`src/rtl/mem_port_arbiter_pkg.sv`:
```
// Shared definitions for the memory port arbiter.
// Holds the arbiter state and owner encodings and the default line geometry.
package mem_port_arbiter_pkg;

  localparam int LINE_WORDS = 4;
  localparam int IDX_W      = $clog2(LINE_WORDS);

  typedef enum logic [1:0] {
    IDLE,
    RD_WAIT,
    RD_GAP,
    WR_WAIT
  } arb_state_t;

  typedef enum logic [1:0] {
    OWN_NONE,
    OWN_I,
    OWN_D
  } owner_t;

endpackage

```
`src/rtl/mem_arb_priority.sv`:
```
// IDLE-state winner selection for the memory port arbiter.
// The D-cache normally wins. A saturating starve counter tracks D grants
// made while the I-cache is waiting, and forces an I grant once it reaches
// STARVE_LIMIT.
// Ports:
//   clk, reset_n      clock, synchronous active-low reset
//   i_req, d_req      requests from the two cache miss handlers
//   state             arbiter state; grants are only produced in IDLE
//   grant_i, grant_d  one-hot winner for this edge (both 0 outside IDLE)
module mem_arb_priority
  import mem_port_arbiter_pkg::*;
#(
  parameter int STARVE_LIMIT = 4
) (
  input  logic       clk,
  input  logic       reset_n,
  input  logic       i_req,
  input  logic       d_req,
  input  arb_state_t state,
  output logic       grant_i,
  output logic       grant_d
);

  localparam int            SW    = $clog2(STARVE_LIMIT + 1);
  localparam logic [SW-1:0] LIMIT = SW'(STARVE_LIMIT);

  logic [SW-1:0] starve_cnt;
  logic          idle;
  logic          force_i;

  always_comb begin
    idle    = (state == IDLE);
    force_i = i_req && (starve_cnt == LIMIT);
    grant_d = idle && d_req && !force_i;
    grant_i = idle && i_req && !grant_d;
  end

  always_ff @(posedge clk) begin
    if (!reset_n) begin
      starve_cnt <= '0;
    end else if (idle) begin
      if (!i_req || grant_i) begin
        starve_cnt <= '0;
      end else if (grant_d && (starve_cnt != LIMIT)) begin
        starve_cnt <= starve_cnt + 1'b1;
      end
    end
  end

endmodule

```
`src/rtl/mem_port_arbiter.sv`:
```
// Shares the single word-wide memory port between the I-cache fill handler
// and the D-cache fill/write-through handler. Line fills are issued as
// LINE_WORDS single-word reads in fixed order 0..LINE_WORDS-1, with one
// strobe-low cycle between words. Returned words are steered to the owner.
//
// State table:
//   state   | meaning
//   IDLE    | no owner; arbitration happens at the edge
//   RD_WAIT | mem_read high, waiting for mem_ack on the current word
//   RD_GAP  | one strobe-low cycle before the next word of a fill
//   WR_WAIT | mem_write high, waiting for mem_ack on a D write
//
// Ports:
//   clk, reset_n                        clock, synchronous active-low reset
//   i_req, i_addr                       I-cache fill request and miss address
//   i_fill_valid, i_done                I-cache word strobe and last-word flag
//   d_req, d_we, d_addr, d_wdata        D-cache request (fill or single write)
//   d_fill_valid, d_done                D-cache word strobe and completion
//   fill_idx, rdata                     word index and data of returned word
//   mem_read, mem_write, mem_addr,
//   mem_wdata, mem_rdata, mem_ack       external memory port
module mem_port_arbiter
  import mem_port_arbiter_pkg::*;
#(
  parameter int WORD_SIZE    = 16,
  parameter int LINE_WORDS   = mem_port_arbiter_pkg::LINE_WORDS,
  parameter int IDX_W        = mem_port_arbiter_pkg::IDX_W,
  parameter int STARVE_LIMIT = 4
) (
  input  logic                 clk,
  input  logic                 reset_n,
  input  logic                 i_req,
  input  logic [WORD_SIZE-1:0] i_addr,
  output logic                 i_fill_valid,
  output logic                 i_done,
  input  logic                 d_req,
  input  logic                 d_we,
  input  logic [WORD_SIZE-1:0] d_addr,
  input  logic [WORD_SIZE-1:0] d_wdata,
  output logic                 d_fill_valid,
  output logic                 d_done,
  output logic [IDX_W-1:0]     fill_idx,
  output logic [WORD_SIZE-1:0] rdata,
  output logic                 mem_read,
  output logic                 mem_write,
  output logic [WORD_SIZE-1:0] mem_addr,
  output logic [WORD_SIZE-1:0] mem_wdata,
  input  logic [WORD_SIZE-1:0] mem_rdata,
  input  logic                 mem_ack
);

  // Clears the word-index bits so a fill always starts at the line base.
  localparam logic [WORD_SIZE-1:0] LINE_MASK = ~WORD_SIZE'(LINE_WORDS - 1);
  localparam logic [IDX_W-1:0]     LAST_IDX  = IDX_W'(LINE_WORDS - 1);

  arb_state_t           state, state_nx;
  owner_t               owner, owner_nx;
  logic [IDX_W-1:0]     word_cnt, word_cnt_nx;
  logic                 mem_read_nx, mem_write_nx;
  logic [WORD_SIZE-1:0] mem_addr_nx, mem_wdata_nx;
  logic                 grant_i, grant_d;
  logic                 rd_ack, last_word;

  mem_arb_priority #(
    .STARVE_LIMIT (STARVE_LIMIT)
  ) u_priority (
    .clk     (clk),
    .reset_n (reset_n),
    .i_req   (i_req),
    .d_req   (d_req),
    .state   (state),
    .grant_i (grant_i),
    .grant_d (grant_d)
  );

  always_ff @(posedge clk) begin
    if (!reset_n) begin
      state     <= IDLE;
      owner     <= OWN_NONE;
      word_cnt  <= '0;
      mem_read  <= 1'b0;
      mem_write <= 1'b0;
      mem_addr  <= '0;
      mem_wdata <= '0;
    end else begin
      state     <= state_nx;
      owner     <= owner_nx;
      word_cnt  <= word_cnt_nx;
      mem_read  <= mem_read_nx;
      mem_write <= mem_write_nx;
      mem_addr  <= mem_addr_nx;
      mem_wdata <= mem_wdata_nx;
    end
  end

  always_comb begin
    state_nx     = state;
    owner_nx     = owner;
    word_cnt_nx  = word_cnt;
    mem_read_nx  = mem_read;
    mem_write_nx = mem_write;
    mem_addr_nx  = mem_addr;
    mem_wdata_nx = mem_wdata;

    rd_ack       = (state == RD_WAIT) && mem_ack;
    last_word    = (word_cnt == LAST_IDX);
    i_fill_valid = rd_ack && (owner == OWN_I);
    d_fill_valid = rd_ack && (owner == OWN_D);
    i_done       = i_fill_valid && last_word;
    d_done       = (d_fill_valid && last_word) || ((state == WR_WAIT) && mem_ack);
    fill_idx     = word_cnt;
    rdata        = mem_rdata;

    unique case (state)
      IDLE: begin
        if (grant_d) begin
          owner_nx    = OWN_D;
          word_cnt_nx = '0;
          if (d_we) begin
            state_nx     = WR_WAIT;
            mem_write_nx = 1'b1;
            mem_addr_nx  = d_addr;
            mem_wdata_nx = d_wdata;
          end else begin
            state_nx    = RD_WAIT;
            mem_read_nx = 1'b1;
            mem_addr_nx = d_addr & LINE_MASK;
          end
        end else if (grant_i) begin
          owner_nx    = OWN_I;
          word_cnt_nx = '0;
          state_nx    = RD_WAIT;
          mem_read_nx = 1'b1;
          mem_addr_nx = i_addr & LINE_MASK;
        end
      end
      RD_WAIT: begin
        if (mem_ack) begin
          mem_read_nx = 1'b0;
          if (last_word) begin
            state_nx    = IDLE;
            owner_nx    = OWN_NONE;
            word_cnt_nx = '0;
          end else begin
            state_nx    = RD_GAP;
            word_cnt_nx = word_cnt + 1'b1;
          end
        end
      end
      RD_GAP: begin
        // word_cnt already points at the next word; the line base is kept in mem_addr.
        state_nx    = RD_WAIT;
        mem_read_nx = 1'b1;
        mem_addr_nx = (mem_addr & LINE_MASK) | WORD_SIZE'(word_cnt);
      end
      WR_WAIT: begin
        if (mem_ack) begin
          state_nx     = IDLE;
          owner_nx     = OWN_NONE;
          mem_write_nx = 1'b0;
        end
      end
      default: begin
        state_nx     = IDLE;
        owner_nx     = OWN_NONE;
        mem_read_nx  = 1'b0;
        mem_write_nx = 1'b0;
      end
    endcase
  end

endmodule

```
`config.mk`:
```
export PLATFORM = asap7
export DESIGN_NAME = mem_port_arbiter
export DESIGN_NICKNAME = d
export VERILOG_FILES = /design/src/rtl/mem_port_arbiter_pkg.sv /design/src/rtl/mem_arb_priority.sv /design/src/rtl/mem_port_arbiter.sv
export SDC_FILE = /design/constraint.sdc
export NUM_CORES = 1
export LEC_CHECK = 0
export BUFFER_PORTS_ARGS = -buffer_cell BUFx3_ASAP7_75t_R
export CAP_MARGIN = 20
export CORE_UTILIZATION = 25
export CORNER = WC
export DETAILED_ROUTE_END_ITERATION = 8
export SLEW_MARGIN = 25
export SYNTH_ARGS = -nofsm -noshare
export SYNTH_HDL_FRONTEND = slang
export SYNTH_SLANG_ARGS = --single-unit
```
`constraint.sdc`:
```
# times in ps, capacitances in fF
create_clock -name clk -period 435 [get_ports clk]
set_input_delay 108.75 -clock clk [delete_from_list [all_inputs] [get_ports clk]]
set_output_delay 108.75 -clock clk [all_outputs]
set_load 5 [all_outputs]
```
==> flow_metrics.env, run 1 <==
export IMPL_status="finished, violations left"
export IMPL_violations="negative setup slack"
export IMPL_synth_flop_cell="DFFHQNx1"
export IMPL_cp_start_kind="flip-flop"
export IMPL_syn_num_nets=363
export IMPL_grt_usage_pct=5.018
export IMPL_clock_sinks=43
export IMPL_critPathTopFamily="simple AND/OR/NAND/NOR gates"
export IMPL_power_total_mw=0.2553
export IMPL_cpPeakStageDelay_ps=86
export IMPL_min_path_type="primary input to flip-flop"
export IMPL_place_hpwl_um=587.4
export IMPL_synth_seq_cells=43
export IMPL_p_per_area_nw_per_um2=6119
export IMPL_ant_nets=0
export IMPL_htree_levels=2
export IMPL_path_cells="INVx1 > AND3x2 > AND3x2 > AO21x2 > BUFx6f"
export IMPL_grt_pass1_wl_um=1234
export IMPL_synth_xor_area_share_pct=0.4570
export IMPL_path_common_cell="AND3x2"
export IMPL_hold_start="d_wdata[2]"
export IMPL_drt_wl_total_um=774
export IMPL_drive_gt1_share_pct=61.95
export IMPL_peakVddDrop_mv=1.534
export IMPL_vias=2516
export IMPL_port_buffers=91
export IMPL_yosysUniqueCellTypes=25
export IMPL_clk_pin_slew_ps=41
export IMPL_dieHeight_um=13.85
export IMPL_fp_dieArea_um2=191.8
export IMPL_finalCriticalPeriod_ps=454.9
export IMPL_areaGrowthSynthToFinish_pct=18.90
export IMPL_cap_violations=0
export IMPL_fillers=661
export IMPL_hold_viol_final=0
export IMPL_wl_m2_um=312
export IMPL_vias_per_cell=5.920
export IMPL_holdWs_ps=67.71
export IMPL_fmax_mhz=2198
export IMPL_synth_compound_area_share_pct=23.72
export IMPL_yosys_area_share_simple_pct=18.28
export IMPL_skew_ps=5.645
export IMPL_max_slew_margin_rel_pct=62.57
export IMPL_cp_startpoint="state[0]"
export IMPL_start_util_pct=25.68
export IMPL_ys_warnings_count=1
export IMPL_setup_viol_count_final=2
export IMPL_routabilityCongestion=0.5231
export IMPL_maxSlewViolCount=0
export IMPL_crit_arrival_ps=346
export IMPL_grt_pass1_vias=2556
export IMPL_period_share_pct=104.6
export IMPL_ioPinCount=126
export IMPL_worst_path_max_delay_cell="DFFHQNx1"
export IMPL_cts_made_buffers=5
export IMPL_grt_max_degree=23
export IMPL_cts_buffer_depth=2
export IMPL_crit_fanout=3
export IMPL_synth_top_cell_area_share_pct=35.73
export IMPL_synth_fa_ha_area_share_pct=0
export IMPL_cp_end_kind="primary output"
export IMPL_seq_area_frac_synth_pct=35.73
export IMPL_wl_per_cell_um=1.821
export IMPL_timing_rr_start="state[1]"
export IMPL_p_leak_nw=572.9
export IMPL_wl_m4_um=62
export IMPL_root_buffer="BUFx4"
export IMPL_wl_m3_um=338
export IMPL_async_flop_share_pct=0
export IMPL_critical_path_class="flip-flop to primary output"
export IMPL_drc=0
export IMPL_nNetsFinal=408
export IMPL_die_width_um=13.85
export IMPL_clkLatencyLatePin_ps=83
export IMPL_core_area_um2=136.7
export IMPL_netlist_area_um2=35.09
export IMPL_path_buf_inv=2
export IMPL_synthCells=293
export IMPL_rsz0062_at_grt="true"
export IMPL_antenna_cells=0
export IMPL_synth_top_area_cell="DFFHQNx1"
export IMPL_drtPass1Iterations=2
export IMPL_synth_area_leaders="DFFHQNx1 (36%), OA211x2 (11%), OA21x2 (7.9%)"
export IMPL_postLayoutSetupSlackWorst_ps=-19.92
export IMPL_grt_overflow=0
export IMPL_cts_tree="built"
export IMPL_worstMarginPinSlew_ps=119.8
export IMPL_required_ps=326
export IMPL_drtIter0Drc=21
export IMPL_syn_avg_cell_area_um2=0.1198
export IMPL_row_count=43
export IMPL_synth_comb_area_leader="compound AO/OA/AOI/OAI gates"
[power breakdown]
group          internal, mW  total [mW]  switching [mW]  leakage (nW)
Sequential            0.105       0.109         0.00321           117
Clock                0.0258      0.0581          0.0323          15.3
Combinational        0.0446      0.0886          0.0435           440
[synthesized netlist by cell type, types with 2 or more instances]
master     n
AND3x1     8
BUFx3     15
OA211x2   34
OA21x2    27
AO21x1     5
AND2x2    11
OR2x2     17
INVx1     44
BUFx6f    12
OR3x1     18
AND4x1     3
BUFx2     35
NOR2x1     4
OA31x2     3
NAND2x1    4
DFFHQNx1  43
AND5x1     2
[what timing repair did]
| item | in CTS | in global routing |
|---|---|---|
| endpoints found under the setup margin | 4 | 18 |
| pin swaps | 2 | 1 |
| hold buffers | 0 | 0 |
| resized for setup | 4 | 2 |
| setup buffers | 2 | 0 |
[per-stage QoR]
step | worst slack, ps | util, % | area, um^2 | instances | setup TNS (ps)
2_1_floorplan | 8.358 | - | 35.14 | 293 | 0
3_3_place_gp | 28.03 | 29.62 | 40.49 | 415 | 0
3_5_place_dp | 22.38 | 29.62 | 40.49 | 415 | 0
4_1_cts | -25.88 | 30.48 | 41.66 | 425 | -57.04
5_1_grt | -35.93 | 30.53 | 41.73 | 425 | -93.79
6_report | -19.92 | 30.53 | 41.73 | 425 | -37.91
[per-layer routing]
layer / part of all wire [%] / track usage [%] / vias to the layer above
M4: 8.0 / 1.703 / 89
M6: 0 / 0.03286 / 0
M2: 40 / 11.18 / 1262
M1: - / - / 1012
M5: 7.8 / 2.890 / 2
M7: 0 / 0 / -
M3: 44 / 9.012 / 151
[sequential cells by signal (all words and copies together) (netlist names)]
name	count
state	2
mem_addr	16
mem_read	1
fill_idx	2
mem_wdata	16
u_priority.starve_cnt	3
owner	2
mem_write	1
[path summary, 6_finish.rpt]
check	endpoint	slack, ps	cells past startpoint
setup / recovery	d_done	-20	5
hold / removal	mem_wdata[2]	68	2
setup reg to reg	owner[0]	40	6
hold reg to reg	mem_read	106	2
[final cells by class]
cell class / instances / area [um^2] / share of cell area, %
clock buffers: 6 / 0.7144 / 1.712
well taps: 86 / 2.508 / 6.010
multi-input cells: 143 / 15.02 / 35.99
clock inverters: 2 / 0.1750 / 0.4193
inverters: 44 / 1.925 / 4.612
repair buffers: 101 / 8.850 / 21.21
flip-flops and latches: 43 / 12.54 / 30.05
[logic make-up after synthesis]
kind of cell / after synthesis
flip-flops: 43
AO/OA/AOI/OAI: 72
XOR/XNOR: 1
buffers and inverters: 107
AND/OR/NAND/NOR: 70
[worst register-to-register path, delay by kind of cell (launching register included)]
| family | cells | stage delay, ps |
|---|---|---|
| AO/OA/AOI/OAI | 3 | 148 |
| flip-flops | 1 | 93 |
| buffers and inverters | 2 | 87 |
| AND/OR/NAND/NOR | 1 | 52 |
[placed cells by master, fill, tap and decap left out, types with 2 or more instances in the layout]
| cell type | netlist | layout |
|---|---|---|
| AND2x2 | 11 | 11 |
| AND3x1 | 8 | 5 |
| AND3x2 | 0 | 3 |
| AND4x1 | 3 | 3 |
| AND5x1 | 2 | 2 |
| AO21x1 | 5 | 4 |
| BUFx2 | 35 | 7 |
| BUFx3 | 15 | 92 |
| BUFx4 | 0 | 5 |
| BUFx6f | 12 | 2 |
| DFFHQNx1 | 43 | 43 |
| INVx1 | 44 | 44 |
| NAND2x1 | 4 | 3 |
| NAND2x2 | 1 | 2 |
| NOR2x1 | 4 | 4 |
| OA211x2 | 34 | 34 |
| OA21x2 | 27 | 27 |
| OA31x2 | 3 | 3 |
| OR2x2 | 17 | 17 |
| OR3x1 | 18 | 18 |
Note: power is estimated with default switching activity, not from simulation.
==> inputs of run 2 (changes only) <==
--- a/config.mk
+++ b/config.mk
@@ -5,6 +5,7 @@
 export SDC_FILE = /design/constraint.sdc
 export NUM_CORES = 1
 export LEC_CHECK = 0
+export ABC_AREA = 1
 export BUFFER_PORTS_ARGS = -buffer_cell BUFx3_ASAP7_75t_R
 export CAP_MARGIN = 20
 export CORE_UTILIZATION = 25
==> run 2 against run 1 <==
Effect of this change:
- first-iteration DRC count up 110%
- via count up 3.9%
- critical path type unchanged
- routed wire length up 1.0%
- the flow still finishes with violations (negative setup slack)
- final area up 11%
- core utilization up 3.3 points
==> flow_metrics.env, run 2 <==
export IMPL_status="finished, violations left"
export IMPL_violations="negative setup slack"
export IMPL_min_path_type="primary input to flip-flop"
export IMPL_peakVddDrop_mv=1.734
export IMPL_drive_gt1_share_pct=39.43
export IMPL_areaGrowthSynthToFinish_pct=31.45
export IMPL_place_hpwl_um=614.7
export IMPL_fin_area_um2=46.50
export IMPL_period_share_pct=108.0
export IMPL_p_per_area_nw_per_um2=6256
export IMPL_synth_commonest_cells="INVx1 (50), DFFHQNx1 (43), AOI21x1 (37)"
export IMPL_largestRegisters="mem_addr (16), mem_wdata (16), u_priority.starve_cnt (3)"
export IMPL_synth_flop_cell="DFFHQNx1"
export IMPL_clk_pin_slew_ps=42
export IMPL_swShare_pct=35.16
export IMPL_synth_top_cell_area_share_pct=35.45
export IMPL_crit_fanout=4
export IMPL_grt_max_degree=27
export IMPL_grt_use_m4_pct=3.180
export IMPL_drtIter0Drc=45
export IMPL_p_leak_nw=608.7
export IMPL_worstMarginPinSlew_ps=205.8
export IMPL_htree_levels=2
export IMPL_grt_busiest_layer="M2"
export IMPL_p_int_mw=0.1880
export IMPL_cp_end_kind="primary output"
export IMPL_vias_per_cell=5.571
export IMPL_grt_util_m3_pct=8.758
export IMPL_combPwrFrac_pct=37.8
export IMPL_yosysMostFrequentCell="INVx1"
export IMPL_grt_m2_usage_pct=11.59
export IMPL_dieHeight_um=13.89
export IMPL_synthCells=298
export IMPL_routabilityCongestion=0.5739
export IMPL_power_total_mw=0.2909
export IMPL_port_buffers=91
export IMPL_skew_ps=6.097
export IMPL_fp_dieArea_um2=193.0
export IMPL_clock_sinks=43
export IMPL_cts_buffer_depth=2
export IMPL_clkLatencyLatePin_ps=83
export IMPL_start_util_pct=25.76
export IMPL_yosysUniqueCellTypes=23
export IMPL_critical_path_class="flip-flop to primary output"
export IMPL_crit_arrival_ps=361
export IMPL_power_share_clock_pct=23.4
export IMPL_seq_area_um2=12.54
export IMPL_place_area_um2=44.53
export IMPL_rsz0062_at_grt="true"
export IMPL_seq_area_frac_synth_pct=35.45
export IMPL_drt_wl_total_um=782
export IMPL_core_area_um2=137.3
export IMPL_max_slew_margin_rel_pct=35.70
export IMPL_row_count=43
export IMPL_grt_pass1_wl_um=1256
export IMPL_multi_input_comb_area_um2=18.23
export IMPL_grt_usage_pct=5.015
export IMPL_ys_warnings_count=1
export IMPL_cap_violations=0
export IMPL_async_flop_share_pct=0
export IMPL_syn_avg_cell_area_um2=0.1187
export IMPL_grt_overflow=0
export IMPL_required_ps=326
export IMPL_synth_area_leaders="DFFHQNx1 (35%), AOI21x1 (12%), OAI21x1 (12%)"
export IMPL_grt_pass1_vias=2615
export IMPL_root_buffer="BUFx4"
export IMPL_antenna_cells=0
export IMPL_hold_viol_final=0
export IMPL_drc=0
export IMPL_die_width_um=13.89
export IMPL_synth_top_area_cell="DFFHQNx1"
export IMPL_ioPinCount=126
export IMPL_cts_tree="built"
export IMPL_mostFrequentLayoutCells="BUFx3 (89), INVx1 (47), DFFHQNx1 (43)"
export IMPL_cp_start_kind="flip-flop"
export IMPL_fillers=672
export IMPL_wl_per_cell_um=1.667
export IMPL_netlist_area_um2=35.37
export IMPL_finalCriticalPeriod_ps=469.8
export IMPL_final_common_cell="BUFx3"
export IMPL_fmax_mhz=2128
export IMPL_drtPass1Iterations=3
export IMPL_fin_util_pct=33.86
export IMPL_ant_nets=0
export IMPL_vias=2613
export IMPL_synth_seq_cells=43
export IMPL_maxSlewViolCount=0
export IMPL_holdWs_ps=48.80
export IMPL_postLayoutSetupSlackWorst_ps=-34.83
export IMPL_switchingPower_mw=0.1023
export IMPL_syn_num_nets=368
export IMPL_setup_viol_count_final=4
export IMPL_cts_made_buffers=5
export IMPL_nNetsFinal=452
export IMPL_power_frac_seq_pct=38.8
run 2: changes by cell type after synthesis, sizes merged, moves of 17 or more:
cell | before | now
OA211 | 34 | 0
NAND2 | 5 | 28
OA21 | 27 | 1
AOI21 | 0 | 37
BUF | 63 | 31
OAI21 | 0 | 35
OR3 | 18 | 0
OR2 | 17 | 0
run 2: area by class of cell:
cell class | count | area share, %
Multi-Input combinational cell | 171 | 39.20
Sequential cell | 43 | 26.97
Timing Repair Buffer | 108 | 20.82
Tap cell | 86 | 5.394
Inverter | 53 | 5.268
Clock buffer | 6 | 2.038
Clock inverter | 2 | 0.3136
run 2: worst max-delay path, cell delays in order (launching register included):
cell and delay [ps]:
DFFHQNx1 94, BUFx6f 39, NAND2x2 21, NOR2x2 21, AND3x1 32, AO21x2 40, BUFx6f 30
run 2: power groups by stage:
stage | Sequential [mW] | Clock [mW] | Combinational [mW]
after CTS | 0.113 | 0.0701 | 0.110
after floorplan | 0.116 | 0 | 0.0844
final | 0.113 | 0.0681 | 0.110
after detailed placement | 0.117 | 0 | 0.108
after global placement | 0.117 | 0 | 0.107
after global routing | 0.113 | 0.0730 | 0.115
run 2: worst paths after layout:
check                    start      endpoint  slack [ps]  depth (start not counted)
hold / removal      d_wdata[7]  mem_wdata[7]          49                          3
setup / recovery      state[1]        d_done         -35                          6
hold reg to reg   mem_wdata[7]  mem_wdata[7]          78                          1
setup reg to reg      state[0]   mem_addr[5]          25                          8
run 2: kinds of logic (layout without fill, tap and decap cells):
family          count (synthesis)  after routing  share of synthesized area, %
simple gates                   86             86                         22.79
buf+inv                        84            169                         13.77
flops                          43             43                         35.45
compound gates                 83             83                         27.08
xor+xnor                        2              2                        0.9068
run 2: metrics by stage:
stage	setup WS [ps]	cells	TNS (ps)
5_1_grt	-49.47	469	-153.0
3_5_place_dp	20.32	456	0
3_3_place_gp	23.71	456	0
6_report	-34.83	469	-96.73
2_1_floorplan	-10.13	298	-10.13
4_1_cts	-38.93	469	-120.1
run 2: layer usage:
| layer | vias up | wire (um) |
|---|---|---|
| M1 | 1086 | - |
| M2 | 1335 | 334 |
| M3 | 142 | 326 |
| M4 | 46 | 98 |
| M5 | 4 | 21 |
| M6 | 0 | 0 |
| M7 | - | 0 |
run 2: repair_timing:
action,CTS,global route
pin swaps,4,0
endpoints found under the setup margin,4,4
gates cloned,0,0
resized for setup,11,4
setup buffers,5,0
hold buffers,0,0
==> inputs of run 3 (changes only) <==
--- a/config.mk
+++ b/config.mk
@@ -11,6 +11,7 @@
 export CORE_UTILIZATION = 25
 export CORNER = WC
 export DETAILED_ROUTE_END_ITERATION = 8
+export RECOVER_POWER = 100
 export SLEW_MARGIN = 25
 export SYNTH_ARGS = -nofsm -noshare
 export SYNTH_HDL_FRONTEND = slang
==> run 3 against run 2 <==
Effect of this change:
- the run still ends with negative setup slack unresolved
- final area shrank 1.6%
- global-route usage is the same
- die area is the same
- critical path type unchanged
==> flow_metrics.env, run 3 (synthesis gave the netlist of run 2 again) <==
export IMPL_crit_arrival_ps=361
export IMPL_finalCriticalPeriod_ps=470.0
export IMPL_skew_ps=6.222
export IMPL_grt_m2_usage_pct=11.59
export IMPL_clk_pin_slew_ps=42
export IMPL_dp_cells=456
export IMPL_root_buffer="BUFx4"
export IMPL_worstMarginPinSlew_ps=207.8
export IMPL_areaGrowthSynthToFinish_pct=29.31
export IMPL_crit_fanout=4
export IMPL_setup_viol_count_final=18
export IMPL_postLayoutSetupSlackWorst_ps=-35.00
export IMPL_path_cells="BUFx6f > NAND2x2 > NOR2x2 > AND3x1 > AO21x2 > BUFx6f"
export IMPL_grt_util_m3_pct=8.758
export IMPL_critical_path_class="flip-flop to primary output"
export IMPL_cts_made_buffers=5
export IMPL_rsz0062_at_grt="true"
export IMPL_vias_per_cell=5.450
export IMPL_cpPeakStageDelay_ps=94
export IMPL_clkLatencyLatePin_ps=83
export IMPL_grt_overflow=0
export IMPL_ioPinCount=126
export IMPL_vias=2556
export IMPL_required_ps=326
export IMPL_grt_use_m4_pct=3.180
export IMPL_min_path_type="primary input to flip-flop"
export IMPL_drtPass1Iterations=4
export IMPL_drtIter0Drc=49
export IMPL_worst_path_max_delay_cell="DFFHQNx1"
export IMPL_period_share_pct=108.0
export IMPL_peakVddDrop_mv=1.729
export IMPL_instances_no_fill=469
export IMPL_p_per_area_nw_per_um2=6266
export IMPL_drive_gt1_share_pct=38.90
export IMPL_routabilityCongestion=0.5739
export IMPL_p_leak_nw=573.8
export IMPL_fp_dieArea_um2=193.0
export IMPL_port_buffers=91
export IMPL_hold_viol_final=0
export IMPL_nNetsFinal=452
export IMPL_mostFrequentLayoutCells="BUFx3 (52), BUFx2 (49), INVx1 (47)"
export IMPL_cts_buffer_depth=2
export IMPL_clock_sinks=43
export IMPL_grt_busiest_layer="M2"
export IMPL_fin_util_pct=33.31
export IMPL_place_hpwl_um=614.7
export IMPL_violations="negative setup slack"
export IMPL_cp_start_kind="flip-flop"
export IMPL_grt_pass1_wl_um=1256
export IMPL_drc=0
export IMPL_row_count=43
export IMPL_grt_usage_pct=5.015
export IMPL_wl_per_cell_um=1.661
export IMPL_drt_wl_total_um=779
export IMPL_dieHeight_um=13.89
export IMPL_fmax_mhz=2128
export IMPL_status="finished, violations left"
export IMPL_cts_tree="built"
export IMPL_ant_nets=0
export IMPL_final_common_cell="BUFx3"
export IMPL_start_util_pct=25.76
export IMPL_htree_levels=2
export IMPL_cap_violations=0
export IMPL_cp_end_kind="primary output"
export IMPL_largestRegisters="mem_addr (16), mem_wdata (16), u_priority.starve_cnt (3)"
export IMPL_maxSlewViolCount=0
export IMPL_grt_pass1_vias=2615
export IMPL_core_area_um2=137.3
export IMPL_grt_max_degree=27
export IMPL_dpl_worst_slack_ps=20.32
export IMPL_die_width_um=13.89
export IMPL_path_common_cell="BUFx6f"
export IMPL_antenna_cells=0
export IMPL_max_slew_margin_rel_pct=35.08
==> run 3: cell types whose count changed in the layout (fill, tap and decap cells not counted) <==
cell     change
NAND3x1      +1
NAND3x2      -1
BUFx2       +37
BUFx6f       -1
BUFx3       -37
BUFx4f       +1
NAND2x2      -1
NAND2x1      +1
==> run 3: stage by stage <==
stage / TNS (ps) / hold slack (ps) / power (mW) / instance area [um^2]
final: -309.4 / 48.55 / 0.2866 / 45.74
after CTS: -120.1 / 46.01 / 0.2932 / 46.34
after global placement: 0 / 77.99 / 0.2239 / 44.53
after global routing: -787.7 / 45.44 / 0.2974 / 45.74
after floorplan: -10.13 / 75.59 / 0.2004 / 35.40
after detailed placement: 0 / 78.55 / 0.2244 / 44.53
==> run 3: layout make-up <==
type / instances / area, um^2
Multi-Input combinational cell: 171 / 18.04
Tap cell: 86 / 2.508
Fill cell: 688 / 91.56
Sequential cell: 43 / 12.54
Clock buffer: 6 / 0.9477
Timing Repair Buffer: 108 / 9.113
Inverter: 53 / 2.449
Clock inverter: 2 / 0.1458
==> run 3: timing repair <==
action	in CTS	in global routing
endpoints found under the setup margin	4	4
setup buffers	5	0
gates resized for setup	11	4
hold endpoints to repair	0	0
hold buffers	0	0
pin swaps	4	0
cloned	0	0
==> run 3: worst paths after layout <==
| check | startpoint | end | slack, ps | depth (start not counted) |
|---|---|---|---|---|
| max reg2reg | state[0] | mem_addr[5] | -17 | 8 |
| min reg2reg | mem_wdata[7] | mem_wdata[7] | 78 | 1 |
| min | d_wdata[7] | mem_wdata[7] | 49 | 3 |
| max | state[1] | d_done | -35 | 6 |
==> run 3: per-layer routing <==
metal | share of wire, % | vias up | wire, um
M5 | 2.7 | 4 | 21
M7 | 0 | - | 0
M1 | - | 1087 | -
M2 | 43 | 1287 | 336
M4 | 12 | 46 | 96
M3 | 42 | 132 | 325
M6 | 0 | 0 | 0
==> run 3: report_power, final <==
group	total, mW	internal [mW]	switching [mW]
Combinational	0.106	0.0412	0.0640
Clock	0.0681	0.0359	0.0322
Sequential	0.113	0.107	0.00522
Total	0.287	0.185	0.101
==> run 3: critical path, delay by kind of cell (launching register included) <==
kind / cells / cell delay, ps
AO/OA/AOI/OAI: 1 / 40
buffers and inverters: 2 / 69
flip-flops: 1 / 94
AND/OR/NAND/NOR: 3 / 73
